$ cat src/rtl/apb3_cmd_master_if.sv
// Command, response and APB3 bus signals of apb3_cmd_master, grouped for port connection.
// master: the requester's view; slave: the view of whatever drives commands and answers APB.
interface apb3_cmd_master_if #(
  parameter int ADDR_WIDTH = 32,
  parameter int DATA_WIDTH = 32
);
  logic                  CMD_VALID;
  logic                  CMD_READY;
  logic                  CMD_WRITE;
  logic [ADDR_WIDTH-1:0] CMD_ADDR;
  logic [DATA_WIDTH-1:0] CMD_WDATA;

  logic                  RSP_VALID;
  logic                  RSP_READY;
  logic [DATA_WIDTH-1:0] RSP_RDATA;
  logic                  RSP_ERR;
  logic                  RSP_TIMEOUT;

  logic                  PSEL;
  logic                  PENABLE;
  logic                  PWRITE;
  logic [ADDR_WIDTH-1:0] PADDR;
  logic [DATA_WIDTH-1:0] PWDATA;
  logic [DATA_WIDTH-1:0] PRDATA;
  logic                  PREADY;
  logic                  PSLVERR;

  modport master (
    input  CMD_VALID, CMD_WRITE, CMD_ADDR, CMD_WDATA, RSP_READY,
           PRDATA, PREADY, PSLVERR,
    output CMD_READY, RSP_VALID, RSP_RDATA, RSP_ERR, RSP_TIMEOUT,
           PSEL, PENABLE, PWRITE, PADDR, PWDATA
  );

  modport slave (
    output CMD_VALID, CMD_WRITE, CMD_ADDR, CMD_WDATA, RSP_READY,
           PRDATA, PREADY, PSLVERR,
    input  CMD_READY, RSP_VALID, RSP_RDATA, RSP_ERR, RSP_TIMEOUT,
           PSEL, PENABLE, PWRITE, PADDR, PWDATA
  );
endinterface

$ cat src/rtl/apb3_cmd_master.sv
// APB3 requester: one command at a time through SETUP/ACCESS, response with error/timeout status.
// All outputs come straight from registers; the slave wait in ACCESS is bounded by TIMEOUT_CYCLES.
module apb3_cmd_master #(
  parameter int ADDR_WIDTH     = 32,
  parameter int DATA_WIDTH     = 32,
  parameter int TIMEOUT_CYCLES = 16
) (
  input  logic              CLK,
  input  logic              RST_N,
  apb3_cmd_master_if.master bus
);

  localparam int CW = (TIMEOUT_CYCLES < 1) ? 1 : $clog2(TIMEOUT_CYCLES + 1);
  localparam bit TO_EN = (TIMEOUT_CYCLES > 0);
  localparam logic [CW-1:0] TO_LAST = CW'((TIMEOUT_CYCLES > 0) ? TIMEOUT_CYCLES - 1 : 0);

  typedef enum logic [1:0] {IDLE, SETUP, ACCESS, RESP} state_t;

  state_t                state_q, state_d;
  logic [CW-1:0]         cnt_q, cnt_d;
  logic                  cmd_ready_q, cmd_ready_d;
  logic                  rsp_valid_q, rsp_valid_d;
  logic [DATA_WIDTH-1:0] rsp_rdata_q, rsp_rdata_d;
  logic                  rsp_err_q, rsp_err_d;
  logic                  rsp_to_q, rsp_to_d;
  logic                  psel_q, psel_d;
  logic                  penable_q, penable_d;
  logic                  pwrite_q, pwrite_d;
  logic [ADDR_WIDTH-1:0] paddr_q, paddr_d;
  logic [DATA_WIDTH-1:0] pwdata_q, pwdata_d;

  always_ff @(posedge CLK or negedge RST_N) begin
    if (!RST_N) begin
      state_q     <= IDLE;
      cnt_q       <= '0;
      cmd_ready_q <= 1'b0;
      rsp_valid_q <= 1'b0;
      rsp_rdata_q <= '0;
      rsp_err_q   <= 1'b0;
      rsp_to_q    <= 1'b0;
      psel_q      <= 1'b0;
      penable_q   <= 1'b0;
      pwrite_q    <= 1'b0;
      paddr_q     <= '0;
      pwdata_q    <= '0;
    end else begin
      state_q     <= state_d;
      cnt_q       <= cnt_d;
      cmd_ready_q <= cmd_ready_d;
      rsp_valid_q <= rsp_valid_d;
      rsp_rdata_q <= rsp_rdata_d;
      rsp_err_q   <= rsp_err_d;
      rsp_to_q    <= rsp_to_d;
      psel_q      <= psel_d;
      penable_q   <= penable_d;
      pwrite_q    <= pwrite_d;
      paddr_q     <= paddr_d;
      pwdata_q    <= pwdata_d;
    end
  end

  always_comb begin
    state_d     = state_q;
    cnt_d       = cnt_q;
    cmd_ready_d = cmd_ready_q;
    rsp_valid_d = rsp_valid_q;
    rsp_rdata_d = rsp_rdata_q;
    rsp_err_d   = rsp_err_q;
    rsp_to_d    = rsp_to_q;
    psel_d      = psel_q;
    penable_d   = penable_q;
    pwrite_d    = pwrite_q;
    paddr_d     = paddr_q;
    pwdata_d    = pwdata_q;

    unique case (state_q)
      IDLE: begin
        // Handshake qualifies on the registered ready, so CMD_READY rises one edge after reset.
        cmd_ready_d = 1'b1;
        if (bus.CMD_VALID && cmd_ready_q) begin
          pwrite_d    = bus.CMD_WRITE;
          paddr_d     = bus.CMD_ADDR;
          pwdata_d    = bus.CMD_WDATA;
          cmd_ready_d = 1'b0;
          psel_d      = 1'b1;
          penable_d   = 1'b0;
          state_d     = SETUP;
        end
      end
      SETUP: begin
        penable_d = 1'b1;
        cnt_d     = '0;
        state_d   = ACCESS;
      end
      ACCESS: begin
        if (bus.PREADY) begin
          rsp_rdata_d = (pwrite_q || bus.PSLVERR) ? '0 : bus.PRDATA;
          rsp_err_d   = bus.PSLVERR;
          rsp_to_d    = 1'b0;
          psel_d      = 1'b0;
          penable_d   = 1'b0;
          rsp_valid_d = 1'b1;
          state_d     = RESP;
        end else if (TO_EN && (cnt_q == TO_LAST)) begin
          rsp_rdata_d = '0;
          rsp_err_d   = 1'b1;
          rsp_to_d    = 1'b1;
          psel_d      = 1'b0;
          penable_d   = 1'b0;
          rsp_valid_d = 1'b1;
          state_d     = RESP;
        end else begin
          cnt_d = cnt_q + CW'(1);
        end
      end
      RESP: begin
        if (bus.RSP_READY) begin
          rsp_valid_d = 1'b0;
          rsp_err_d   = 1'b0;
          rsp_to_d    = 1'b0;
          cmd_ready_d = 1'b1;
          state_d     = IDLE;
        end
      end
      default: state_d = IDLE;
    endcase
  end

  assign bus.CMD_READY   = cmd_ready_q;
  assign bus.RSP_VALID   = rsp_valid_q;
  assign bus.RSP_RDATA   = rsp_rdata_q;
  assign bus.RSP_ERR     = rsp_err_q;
  assign bus.RSP_TIMEOUT = rsp_to_q;
  assign bus.PSEL        = psel_q;
  assign bus.PENABLE     = penable_q;
  assign bus.PWRITE      = pwrite_q;
  assign bus.PADDR       = paddr_q;
  assign bus.PWDATA      = pwdata_q;

endmodule
$ cat src/flat_wrapper.sv
// flat-port wrapper written by rule: the top's interface ports become plain ports
module apb3_cmd_master_flat 
#(
  parameter int ADDR_WIDTH     = 32,
  parameter int DATA_WIDTH     = 32,
  parameter int TIMEOUT_CYCLES = 16
)
  (CLK, RST_N, bus_CMD_VALID, bus_CMD_WRITE, bus_CMD_ADDR, bus_CMD_WDATA, bus_RSP_READY, bus_PRDATA, bus_PREADY, bus_PSLVERR, bus_CMD_READY, bus_RSP_VALID, bus_RSP_RDATA, bus_RSP_ERR, bus_RSP_TIMEOUT, bus_PSEL, bus_PENABLE, bus_PWRITE, bus_PADDR, bus_PWDATA);
  apb3_cmd_master_if #(.ADDR_WIDTH(ADDR_WIDTH), .DATA_WIDTH(DATA_WIDTH)) bus_i ();
  input  logic CLK;
  input  logic RST_N;
  input wire logic [$bits(bus_i.CMD_VALID)-1:0] bus_CMD_VALID;
  input wire logic [$bits(bus_i.CMD_WRITE)-1:0] bus_CMD_WRITE;
  input wire logic [$bits(bus_i.CMD_ADDR)-1:0] bus_CMD_ADDR;
  input wire logic [$bits(bus_i.CMD_WDATA)-1:0] bus_CMD_WDATA;
  input wire logic [$bits(bus_i.RSP_READY)-1:0] bus_RSP_READY;
  input wire logic [$bits(bus_i.PRDATA)-1:0] bus_PRDATA;
  input wire logic [$bits(bus_i.PREADY)-1:0] bus_PREADY;
  input wire logic [$bits(bus_i.PSLVERR)-1:0] bus_PSLVERR;
  output wire logic [$bits(bus_i.CMD_READY)-1:0] bus_CMD_READY;
  output wire logic [$bits(bus_i.RSP_VALID)-1:0] bus_RSP_VALID;
  output wire logic [$bits(bus_i.RSP_RDATA)-1:0] bus_RSP_RDATA;
  output wire logic [$bits(bus_i.RSP_ERR)-1:0] bus_RSP_ERR;
  output wire logic [$bits(bus_i.RSP_TIMEOUT)-1:0] bus_RSP_TIMEOUT;
  output wire logic [$bits(bus_i.PSEL)-1:0] bus_PSEL;
  output wire logic [$bits(bus_i.PENABLE)-1:0] bus_PENABLE;
  output wire logic [$bits(bus_i.PWRITE)-1:0] bus_PWRITE;
  output wire logic [$bits(bus_i.PADDR)-1:0] bus_PADDR;
  output wire logic [$bits(bus_i.PWDATA)-1:0] bus_PWDATA;
  assign bus_i.CMD_VALID = bus_CMD_VALID;
  assign bus_i.CMD_WRITE = bus_CMD_WRITE;
  assign bus_i.CMD_ADDR = bus_CMD_ADDR;
  assign bus_i.CMD_WDATA = bus_CMD_WDATA;
  assign bus_i.RSP_READY = bus_RSP_READY;
  assign bus_i.PRDATA = bus_PRDATA;
  assign bus_i.PREADY = bus_PREADY;
  assign bus_i.PSLVERR = bus_PSLVERR;
  assign bus_CMD_READY = bus_i.CMD_READY;
  assign bus_RSP_VALID = bus_i.RSP_VALID;
  assign bus_RSP_RDATA = bus_i.RSP_RDATA;
  assign bus_RSP_ERR = bus_i.RSP_ERR;
  assign bus_RSP_TIMEOUT = bus_i.RSP_TIMEOUT;
  assign bus_PSEL = bus_i.PSEL;
  assign bus_PENABLE = bus_i.PENABLE;
  assign bus_PWRITE = bus_i.PWRITE;
  assign bus_PADDR = bus_i.PADDR;
  assign bus_PWDATA = bus_i.PWDATA;
  apb3_cmd_master #(.ADDR_WIDTH(ADDR_WIDTH), .DATA_WIDTH(DATA_WIDTH), .TIMEOUT_CYCLES(TIMEOUT_CYCLES)) u_core (.CLK(CLK), .RST_N(RST_N), .bus(bus_i));
endmodule
$ cat config.mk
export PLATFORM = ihp-sg13g2
export DESIGN_NAME = apb3_cmd_master_flat
export DESIGN_NICKNAME = d
export VERILOG_FILES = /design/src/rtl/apb3_cmd_master_if.sv /design/src/rtl/apb3_cmd_master.sv /design/src/flat_wrapper.sv
export SDC_FILE = /design/constraint.sdc
export NUM_CORES = 1
export LEC_CHECK = 0
export BUFFER_PORTS_ARGS = -buffer_cell sg13g2_buf_1
export CAP_MARGIN = 20
export CORE_UTILIZATION = 44
export CTS_CLUSTER_SIZE = 6
export DETAILED_ROUTE_END_ITERATION = 10
export PLACE_DENSITY_LB_ADDON = 0.2
export RECOVER_POWER = 100
export SLEW_MARGIN = 20
export SYNTH_ARGS = -nofsm -noshare
export SYNTH_HDL_FRONTEND = slang
export SYNTH_SLANG_ARGS = --single-unit
$ cat constraint.sdc
create_clock -name CLK -period 0.9 [get_ports CLK]
set_input_delay 0 -clock CLK [delete_from_list [all_inputs] [get_ports CLK]]
set_output_delay 0 -clock CLK [all_outputs]
set_load 0.02 [all_outputs]
==> PnR_summary.wiki, run 1 <==
{| class="wikitable"
! Metric !! Value
|-
| Share of the cycle needed by the critical path after routing || 105%
|-
| Synth Register Bits || 110
|-
| Crit path arrival time || 1.17 ns
|-
| Grt ovf || 0
|-
| Sinks on the clock net || 110
|-
| Slack of the worst reg-to-reg path || -0.05 ns
|-
| Sequential Area || 5390 um^2
|-
| Post-synthesis cell area || 8420 um^2
|-
| Final weighted congestion in routability-driven placement || 0.558
|-
| Final HPWL from detailed placement || 15200 um
|-
| PwrDens || 1580 nW/um^2
|-
| R2R Path End || u_core.bus.PWDATA[13]
|-
| Number of routed nets with antenna violations || 0
|-
| Outcome || finished with violations
|-
| Largest driver fanout on the critical path || 8
|-
| Post-Syn Area per Cell || 24.1 um^2
|-
| IR drop worst, VDD || 11.7 mV
|-
| Core region area || 18700 um^2
|-
| Vertical die dimension || 173 um
|-
| CTS Root Cell || sg13g2_buf_4
|-
| Starting utilization of the core area || 44.9%
|-
| Leak Pwr || 490 nW
|-
| Sink of the worst hold path || u_core.bus.PWDATA[30]
|-
| Synth Instances || 349
|-
| Hold Path Class || in2reg
|-
| Final setup fails || 85
|-
| Final number of hold-violating endpoints || 0
|-
| Source of the worst register-to-register timing path || u_core.state_q[1]
|-
| Vias in the first global route || 4447
|-
| Post-route cell area || 13000 um^2
|-
| Clock tree from TritonCTS || built
|-
| Die area || 30000 um^2
|-
| Proportion of total power due to net switching || 27.3%
|-
| Vias after detailed routing || 4256
|-
| Metal4 Wirelength || 688 um
|-
| Number of nets in the final layout || 857
|-
| Share of layout cells above drive strength 1 || 11.5%
|-
| Post-Route WL || 22100 um
|-
| Clock insertion delay at the later pin of the skew report || 0.34 ns
|-
| Cell-internal power || 15.0 mW
|-
| Worst-case clock skew || 0.00330 ns
|-
| Dominant cells by area after synthesis || sg13g2_dfrbpq_1, sg13g2_mux2_1, sg13g2_nand4_1
|-
| Violated checks || fanout limit, setup timing
|-
| Max-slew headroom || 90.0%
|-
| WL Metal2 || 12600 um
|-
| Tapcell count || 0
|-
| Most instantiated library cell after synthesis || sg13g2_dfrbpq_1
|-
| Global-route wire length before repair || 33100 um
|-
| Switching power of the nets || 5.62 mW
|-
| Worst setup path class || reg2reg
|-
| Number of H-tree levels || 4
|-
| Worst setup path startpoint || u_core.state_q[1]
|-
| Top layer used by detailed routing || Metal5
|-
| Reg clk slew, reported paths || 0.04 ns
|-
| Area occupied by multi-input gates || 2360 um^2
|-
| Combinational share of power || 35.1%
|-
| Placed inst area || 10500 um^2
|-
| Post-Route Setup TNS || -2.20 ns
|-
| Final critical-path required period || 0.949 ns
|-
| PnR worst setup slack || -0.0491 ns
|-
| Number of antenna violations at the first check in global routing || 0
|-
| Sequential power share || 52.0%
|-
| Growth of design area from synthesis to finish || 55.0%
|-
| Endpoint type of the worst setup path || flip-flop
|-
| Std-Cell Rows || 36
|-
| Number of max-slew violations in the final report || 0
|-
| Filler instances || 788
|-
| Max Cap Viol || 0
|-
| CP required || 1.12 ns
|-
| Number of cells traversed by the worst register-to-register path || 6
|-
| Max-fanout violation count || 1
|-
| Antenna cells || 0
|-
| Average detailed-routed wire length per instance || 28.8 um
|-
| Cell taking the most area after synthesis || sg13g2_dfrbpq_1
|-
| Most instantiated flip-flop cell in the synthesis netlist || sg13g2_dfrbpq_1
|-
| Length of the first detailed-routing pass in iterations || 4
|-
| Hold depth || 5
|-
| Netlist cell types || 26
|-
| Startpoint of the worst hold path || bus_CMD_VALID
|-
| Worst-case clock buffer depth || 2
|-
| Highest attainable clock frequency || 1050 MHz
|-
| Yosys warning total || 1
|-
| Metal3 wire length || 8780 um
|-
| TritonCTS buffer count || 17
|-
| Detailed-route DRC error count || 0
|-
| Number of vias per cell after detailed routing || 5.56
|-
| I/O pin cnt || 206
|-
| Fraction of synthesized cell area taken by the top area cell type || 64.0%
|-
| Die width || 173 um
|-
| Pin count of the biggest net entering global routing || 17
|-
| Combined global-route utilization of all metal layers || 9.75%
|-
| Final hold slack || 0.144 ns
|-
| Register area share after synthesis || 64.0%
|-
| CP Launch Type || flip-flop
|-
| Worst-Margin Slew || 0.250 ns
|-
| Fraction of power consumed by the clock network || 13.0%
|-
| Count of port buffers added during placement || 205
|-
| RSZ-0062 raised after global routing || yes
|-
| Net count after synthesis || 452
|-
| Detailed Route Iter0 Violations || 199
|-
| Top cells by instance count after synthesis || sg13g2_dfrbpq_1, sg13g2_mux2_1, sg13g2_inv_1
|}
==> layer usage <==
layer / track usage [%] / vias up
Metal5: 0 / -
Metal3: 13.7 / 103
Metal2: 26.8 / 2012
Metal1: - / 2137
Metal4: 0.150 / 4
==> registers in the layout (all words and copies together), names as in the netlist <==
name / count
u_core.bus.RSP_VALID: 1
u_core.bus.PSEL: 1
u_core.bus.PADDR: 32
u_core.bus.PENABLE: 1
u_core.bus.PWDATA: 32
u_core.bus.RSP_RDATA: 32
u_core.bus.PWRITE: 1
u_core.cnt_q: 5
u_core.state_q: 2
u_core.bus.RSP_ERR: 1
u_core.bus.CMD_READY: 1
u_core.bus.RSP_TIMEOUT: 1
==> worst max-delay path by stage <==
| stage | to | depth (start not counted) |
|---|---|---|
| 2_1_floorplan | u_core.bus.PADDR[0] | 7 |
| 3_3_place_gp | u_core.bus.RSP_RDATA[21] | 6 |
| 3_5_place_dp | u_core.bus.RSP_RDATA[3] | 6 |
| 4_1_cts | u_core.bus.PWDATA[23] | 6 |
| 5_1_grt | u_core.bus.PWDATA[13] | 6 |
| 6_report | u_core.bus.PWDATA[13] | 6 |
==> layout by cell type (no fill, tap or decap), drive strengths merged, types with 2 or more instances in the layout <==
master and n:
and2 2, a21o 4, nand3 3, nor2b 5
nand2 3, dlygate4sd3 100, mux2 65, a22oi 3
nor3 4, nor2 7, buf 339, nand2b 3
o21ai 34, inv 38, nand4 32, dfrbpq 110
and3 3, a21oi 8
==> power groups by stage <==
stage               clock (mW)  combinational, mW  sequential, mW
CTS                       2.74               6.74            10.7
global placement             0               5.99            10.7
global route              2.92               7.71            10.9
detailed placement           0               6.07            10.7
floorplan                    0               2.59            11.9
finish                    2.67               7.21            10.7
==> worst max-delay path, stage by stage (launching register included) <==
cell and delay, ns:
sg13g2_dfrbpq_2 0.21, sg13g2_nor2_2 0.06, sg13g2_and3_1 0.13, sg13g2_buf_8 0.10, sg13g2_buf_16 0.09, sg13g2_buf_8 0.08, sg13g2_mux2_1 0.16
==> timing repair <==
| item | 4_1_cts | 5_1_grt |
|---|---|---|
| pin swaps | 4 | 14 |
| gates resized for setup | 19 | 26 |
| setup buffers | 9 | 10 |
| endpoints found under the setup margin | 83 | 100 |
| hold endpoints to repair | 102 | 1 |
| hold buffers | 99 | 1 |
==> cells by family after synthesis <==
group,share of synthesized area (%)
multiplexers,14.2
flip-flops,64.0
AND/OR/NAND/NOR,7.63
buffers and inverters,8.37
AO/OA/AOI/OAI,5.76
==> layout make-up <==
class,count,area share [%]
Clock buffer,29,3.67
Inverter,36,1.50
Sequential cell,110,41.4
Timing Repair Buffer,410,35.2
Clock inverter,2,0.0835
Multi-Input combinational cell,179,18.1
==> through the flow <==
step	util (%)	setup slack [ns]	cells	total power, mW
after floorplan	-	-0.0408	349	14.5
after global placement	55.8	-0.0564	622	16.7
after detailed placement	55.8	-0.0843	622	16.8
after CTS	68.5	-0.0393	761	20.2
after global routing	69.6	-0.0991	766	21.5
final	69.6	-0.0491	766	20.6
(Power assumes the default switching activity.)
==> inputs of run 2 (changes only) <==
--- a/config.mk
+++ b/config.mk
@@ -17,2 +17,3 @@
 export SYNTH_HDL_FRONTEND = slang
 export SYNTH_SLANG_ARGS = --single-unit
+export TNS_END_PERCENT = 50
==> constraint.sdc (replaced) <==
create_clock -name CLK -period 0.9 [get_ports CLK]
set_input_delay 0.045 -clock CLK [delete_from_list [all_inputs] [get_ports CLK]]
set_output_delay 0.045 -clock CLK [all_outputs]
set_load 0.02 [all_outputs]
==> PnR_summary.wiki, run 2 (synthesis results as in run 1) <==
{| class="wikitable"
! Metric !! Value
|-
| Outcome || finished with violations
|-
| Violated checks || fanout limit, setup timing
|-
| Highest attainable clock frequency || 1040 MHz (-1.4%)
|-
| TritonCTS buffer count || 17 (unchanged)
|-
| Clock tree from TritonCTS || built
|-
| R2R Path End || u_core.bus.PADDR[7]
|-
| Largest driver fanout on the critical path || 7 (-1)
|-
| Length of the first detailed-routing pass in iterations || 4 (unchanged)
|-
| Sinks on the clock net || 110 (unchanged)
|-
| Detailed Route Iter0 Violations || 279 (+40%)
|-
| RSZ-0062 raised after global routing || yes
|-
| Starting utilization of the core area || 44.9% (unchanged)
|-
| Vias in the first global route || 4454 (+0.16%)
|-
| Pin count of the biggest net entering global routing || 17 (unchanged)
|-
| Number of H-tree levels || 4 (unchanged)
|-
| Final hold slack || 0.0519 ns (-0.0919 ns)
|-
| Vertical die dimension || 173 um (unchanged)
|-
| CTS Root Cell || sg13g2_buf_4
|-
| Number of cells traversed by the worst register-to-register path || 5 (-1)
|-
| Slack of the worst reg-to-reg path || -0.06 ns (about the same)
|-
| Leading cell type in the layout, fill and taps excluded || sg13g2_buf_1
|-
| Max-slew headroom || 90.5% (+0.42 points)
|-
| Worst-case clock buffer depth || 2 (unchanged)
|-
| Hold Path Class || in2reg
|-
| Post-Route WL || 21900 um (-1.0%)
|-
| Die width || 173 um (unchanged)
|-
| Worst-case clock skew || 0.00568 ns (+0.00238 ns)
|-
| Hold depth || 3 (-2)
|-
| Clock insertion delay at the later pin of the skew report || 0.35 ns (about the same)
|-
| Startpoint of the worst hold path || bus_PREADY
|-
| Combined global-route utilization of all metal layers || 9.79% (+0.046 points)
|-
| IR drop worst, VDD || 18.3 mV (+56%)
|-
| Std-Cell Rows || 36 (unchanged)
|-
| Grt ovf || 0 (unchanged)
|-
| Max-fanout violation count || 1 (unchanged)
|-
| Final number of hold-violating endpoints || 0 (unchanged)
|-
| Number of antenna violations at the first check in global routing || 0 (unchanged)
|-
| Sink of the worst hold path || u_core.cnt_q[1]
|-
| Number of nets in the final layout || 849 (-0.93%)
|-
| Final setup fails || 73 (-14%)
|-
| Post-Route Setup TNS || -2.13 ns (+0.0711 ns)
|-
| Reg clk slew, reported paths || 0.04 ns (about the same)
|-
| Source of the worst register-to-register timing path || u_core.state_q[1]
|-
| Number of max-slew violations in the final report || 0 (unchanged)
|-
| Share of layout cells above drive strength 1 || 10.9% (-0.55 points)
|-
| Die area || 30000 um^2 (unchanged)
|-
| Tapcell count || 0 (unchanged)
|-
| Global-route wire length before repair || 32900 um (-0.59%)
|-
| Worst setup path class || reg2reg
|-
| Vias after detailed routing || 4126 (-3.1%)
|-
| Count of port buffers added during placement || 205 (unchanged)
|-
| CP required || 1.13 ns (about the same)
|-
| Filler instances || 825 (+4.7%)
|-
| Place WS || -0.0995 ns (-0.0152 ns)
|-
| Final weighted congestion in routability-driven placement || 0.574 (+2.9%)
|-
| PnR worst setup slack || -0.0625 ns (-0.0134 ns)
|-
| Core region area || 18700 um^2 (unchanged)
|-
| I/O pin cnt || 206 (unchanged)
|-
| Leak Pwr || 487 nW (-0.61%)
|-
| Average detailed-routed wire length per instance || 28.8 um (about the same)
|-
| Antenna cells || 0 (unchanged)
|-
| Final critical-path required period || 0.962 ns (+0.0134 ns)
|-
| Share of the cycle needed by the critical path after routing || 107% (+1.5 points)
|-
| Worst-Margin Slew || 0.239 ns (-0.0106 ns)
|-
| Commonest non-fill, non-tap cells in the layout || sg13g2_buf_1, sg13g2_dfrbpq_1, sg13g2_dlygate4sd3_1, sg13g2_mux2_1, sg13g2_buf_8
|-
| Total power of the final layout || 20.3 mW (-1.2%)
|-
| Number of routed nets with antenna violations || 0 (unchanged)
|-
| Final HPWL from detailed placement || 15500 um (+1.8%)
|-
| Endpoint type of the worst setup path || flip-flop
|-
| Crit path arrival time || 1.19 ns (+0.02 ns)
|-
| Max Cap Viol || 0 (unchanged)
|-
| Number of vias per cell after detailed routing || 5.44 (-2.2%)
|-
| PwrDens || 1570 nW/um^2 (-0.75%)
|-
| Growth of design area from synthesis to finish || 54.2%
|-
| CP Launch Type || flip-flop
|-
| Detailed-route DRC error count || 0 (unchanged)
|}
[run 2: cell types whose count changed in the layout (fill, tap and decap cells not counted), sizes merged]
cell         change
buf              -5
dlygate4sd3      -2
[run 2: worst max-delay path by stage]
stage,endpoint,cells after the start,startpoint,slack [ns]
after global routing,u_core.bus.RSP_RDATA[0],7,u_core.state_q[1],-0.11
after CTS,u_core.bus.PWDATA[1],5,u_core.state_q[1],-0.05
after global placement,u_core.bus.RSP_RDATA[2],6,u_core.state_q[1],-0.07
after floorplan,u_core.bus.PADDR[0],7,u_core.state_q[0],-0.04
final,u_core.bus.PADDR[7],5,u_core.state_q[1],-0.06
after detailed placement,u_core.bus.PWDATA[4],5,u_core.state_q[1],-0.1
[run 2: what timing repair did]
action                                  in CTS  in global routing
endpoints found under the setup margin      99                106
pin swaps                                    7                 27
setup buffers                                5                 11
endpoints found under the hold margin       98                  0
gates resized for setup                     37                 18
hold buffers                                98                  0
[run 2: power breakdown]
group / internal, mW / switching (mW)
registers: 9.89 / 0.819
logic: 3.36 / 3.52
clock network: 1.51 / 1.21
total: 14.8 / 5.55
[run 2: worst max-delay path: stages, from the launching register on]
cell and delay, ns:
sg13g2_dfrbpq_2 0.20, sg13g2_nor2_2 0.05, sg13g2_and3_2 0.22, sg13g2_buf_16 0.12
sg13g2_buf_16 0.08, sg13g2_mux2_2 0.18
[run 2: final cells by class]
cell class | instances | area (um^2) | area share (%)
Clock buffer | 30 | 486 | 3.75
Sequential cell | 110 | 5400 | 41.6
Inverter | 36 | 198 | 1.52
Clock inverter | 2 | 10.9 | 0.0839
Multi-Input combinational cell | 179 | 2340 | 18.0
Timing Repair Buffer | 402 | 4550 | 35.0
[run 2: layer usage]
metal	global-route usage (%)	share of wire, %	up-vias	routed length (um)
Metal3	14.4	42	91	9190
Metal2	25.7	55	1916	11900
Metal5	0	0	-	0
Metal1	-	-	2119	-
Metal4	0.450	3.3	0	732
[run 2: metrics by stage]
step,util (%),cells,instance area [um^2]
after floorplan,-,349,8420
after global placement,55.1,617,10300
after detailed placement,55.1,617,10300
after CTS,68.5,752,12800
after global routing,69.2,759,13000
final,69.2,759,13000
==> inputs of run 3 (changes only) <==
==> constraint.sdc (replaced) <==
create_clock -name CLK -period 0.9 [get_ports CLK]
set_input_delay 0.045 -clock CLK [delete_from_list [all_inputs] [get_ports CLK]]
set_output_delay 0.045 -clock CLK [all_outputs]
set_load 0.1 [all_outputs]
==> PnR_summary.wiki, run 3 (synthesis results as in run 1) <==
{| class="wikitable"
! Metric !! Value
|-
| Crit path arrival time || 1.15 ns (-0.04 ns)
|-
| Post-Route WL || 21200 um (-3.1%)
|-
| Average detailed-routed wire length per instance || 28.3 um (-1.8%)
|-
| Number of nets in the final layout || 839 (-1.2%)
|-
| IR drop worst, VDD || 46.0 mV (+150%)
|-
| WL Metal2 || 11800 um (-1.2%)
|-
| Worst-Margin Slew || 0.252 ns (+0.0136 ns)
|-
| Worst-case clock skew || 0.00299 ns (-0.00269 ns)
|-
| Share of the cycle needed by the critical path after routing || 103% (-3.7 points)
|-
| Antenna cells || 0 (unchanged)
|-
| Number of antenna violations at the first check in global routing || 0 (unchanged)
|-
| Number of H-tree levels || 4 (unchanged)
|-
| Vias in the first global route || 4323 (-2.9%)
|-
| Core region area || 18700 um^2 (unchanged)
|-
| Max Cap Viol || 0 (unchanged)
|-
| Highest attainable clock frequency || 1080 MHz (+3.6%)
|-
| Global-route wire length before repair || 32300 um (-1.9%)
|-
| Peak per-stage delay on the critical path || 0.20 ns (-0.02 ns)
|-
| CP Launch Type || flip-flop
|-
| CP required || 1.12 ns (about the same)
|-
| Count of port buffers added during placement || 205 (unchanged)
|-
| Length of the first detailed-routing pass in iterations || 4 (unchanged)
|-
| Detailed Route Iter0 Violations || 175 (-37%)
|-
| Detailed-route DRC error count || 0 (unchanged)
|-
| Number of vias per cell after detailed routing || 5.41 (-0.48%)
|-
| Sinks on the clock net || 110 (unchanged)
|-
| Metal3 wire length || 8420 um (-8.3%)
|-
| CTS Root Cell || sg13g2_buf_4
|-
| Number of routed nets with antenna violations || 0 (unchanged)
|-
| Worst-case clock buffer depth || 2 (unchanged)
|-
| Clock insertion delay at the later pin of the skew report || 0.34 ns (about the same)
|-
| Leak Pwr || 495 nW (+1.7%)
|-
| PnR worst setup slack || -0.0287 ns (+0.0337 ns)
|-
| Tapcell count || 0 (unchanged)
|-
| Share of layout cells above drive strength 1 || 24.4% (+13 points)
|-
| Final weighted congestion in routability-driven placement || 0.576 (+0.33%)
|-
| Final number of hold-violating endpoints || 0 (unchanged)
|-
| I/O pin cnt || 206 (unchanged)
|-
| Final critical-path required period || 0.929 ns (-0.0337 ns)
|-
| Vertical die dimension || 173 um (unchanged)
|-
| Commonest non-fill, non-tap cells in the layout || sg13g2_buf_1, sg13g2_buf_2, sg13g2_dfrbpq_1, sg13g2_dlygate4sd3_1, sg13g2_mux2_1
|-
| Hold depth || 4 (+1)
|-
| Worst setup path class || reg2reg
|-
| Starting utilization of the core area || 44.9% (unchanged)
|-
| Place WS || -0.104 ns (-0.00404 ns)
|-
| Top layer used by detailed routing || Metal5
|-
| Metal4 Wirelength || 951 um (+30%)
|-
| Die area || 30000 um^2 (unchanged)
|-
| Pin count of the biggest net entering global routing || 17 (unchanged)
|-
| Number of cells traversed by the worst register-to-register path || 5 (unchanged)
|-
| Vias after detailed routing || 4052 (-1.8%)
|-
| Critical Path, Cell by Cell || nor2_2 -> and3_2 -> buf_8 -> buf_8 -> mux2_1
|-
| Die width || 173 um (unchanged)
|-
| RSZ-0062 raised after global routing || yes
|-
| Combined global-route utilization of all metal layers || 9.53% (-0.26 points)
|-
| Number of max-slew violations in the final report || 0 (unchanged)
|-
| Final core utilization || 68.9% (-0.30 points)
|-
| Final setup fails || 26 (-64%)
|-
| Largest driver fanout on the critical path || 8 (+1)
|-
| Cell seen most often among critical-path stages || sg13g2_buf_8
|-
| Max-fanout violation count || 1 (unchanged)
|-
| Cell at the slowest stage of the critical path || sg13g2_dfrbpq_2
|-
| Buffering stage count on the worst path with inverters included || 2 (unchanged)
|-
| Final HPWL from detailed placement || 15300 um (-1.2%)
|-
| Critical path depth in cells || 5 (unchanged)
|-
| Leading cell type in the layout, fill and taps excluded || sg13g2_buf_1
|-
| Growth of design area from synthesis to finish || 53.6%
|-
| Post-Route Setup TNS || -0.211 ns (+1.92 ns)
|-
| Violated checks || fanout limit, setup timing
|-
| Endpoint type of the worst setup path || flip-flop
|-
| PwrDens || 2100 nW/um^2 (+34%)
|-
| Max-slew headroom || 89.9% (-0.54 points)
|-
| Family with the most delay on the worst path || simple AND/OR/NAND/NOR gates
|-
| Grt ovf || 0 (unchanged)
|-
| Clock tree from TritonCTS || built
|-
| Hold Path Class || in2reg
|-
| Outcome || finished with violations
|-
| TritonCTS buffer count || 17 (unchanged)
|-
| Std-Cell Rows || 36 (unchanged)
|-
| Reg clk slew, reported paths || 0.04 ns (about the same)
|}
-- run 3: cell count changes in the layout (fill, tap and decap cells not counted), moves of 2 or more --
cell             previous run  this run
sg13g2_buf_1              275       168
sg13g2_buf_16               9         5
sg13g2_buf_2                8       111
sg13g2_buf_8               38        36
sg13g2_dfrbpq_1           106       104
sg13g2_dfrbpq_2             4         6
-- run 3: tightest hold or removal path: stages --
cell	delay, ns
sg13g2_buf_1	0.06
sg13g2_a21o_1	0.12
sg13g2_a21oi_1	0.04
sg13g2_or2_2	0.07
-- run 3: per-layer routing --
| layer | vias to the layer above | GRT usage [%] |
|---|---|---|
| Metal5 | - | 0 |
| Metal4 | 4 | 0.734 |
| Metal3 | 111 | 13.3 |
| Metal2 | 1837 | 25.6 |
| Metal1 | 2100 | - |
-- run 3: layout make-up --
| class | count | area (um^2) |
|---|---|---|
| Multi-Input combinational cell | 179 | 2350 |
| Timing Repair Buffer | 392 | 4470 |
| Sequential cell | 110 | 5400 |
| Clock inverter | 2 | 10.9 |
| Fill cell | 799 | 5820 |
| Inverter | 36 | 201 |
| Clock buffer | 30 | 486 |
-- run 3: through the flow --
step	instances	instance area, um^2	hold slack, ns	total power [mW]
finish	749	12900	0.0620	27.1
global route	749	12900	0.0492	28.0
CTS	744	12800	0.0250	26.9
detailed placement	609	10500	0.220	23.7
global placement	609	10500	0.214	23.6
floorplan	349	8420	0.142	20.9
-- run 3: worst paths after layout --
check | start | endpoint | slack [ns]
max in group asynchronous | RST_N | u_core.bus.RSP_RDATA[9] | 0.25
min reg2reg | u_core.bus.PENABLE | u_core.bus.PENABLE | 0.30
min in group asynchronous | RST_N | u_core.bus.PADDR[22] | 0.11
max reg2reg | u_core.state_q[1] | u_core.bus.PWDATA[9] | -0.03
max | u_core.state_q[1] | u_core.bus.PWDATA[9] | -0.03
min | bus_RSP_READY | u_core.state_q[0] | 0.06
-- run 3: report_power, final --
| part | switching [mW] | internal, mW |
|---|---|---|
| clock | 1.17 | 1.51 |
| combinational | 9.92 | 3.79 |
| sequential | 0.837 | 9.90 |
-- run 3: timing repair --
action	4_1_cts	5_1_grt
pin swaps	6	13
hold buffers	98	0
setup buffers	5	5
setup endpoints to repair	98	105
endpoints found under the hold margin	98	0
gates resized for setup	17	23
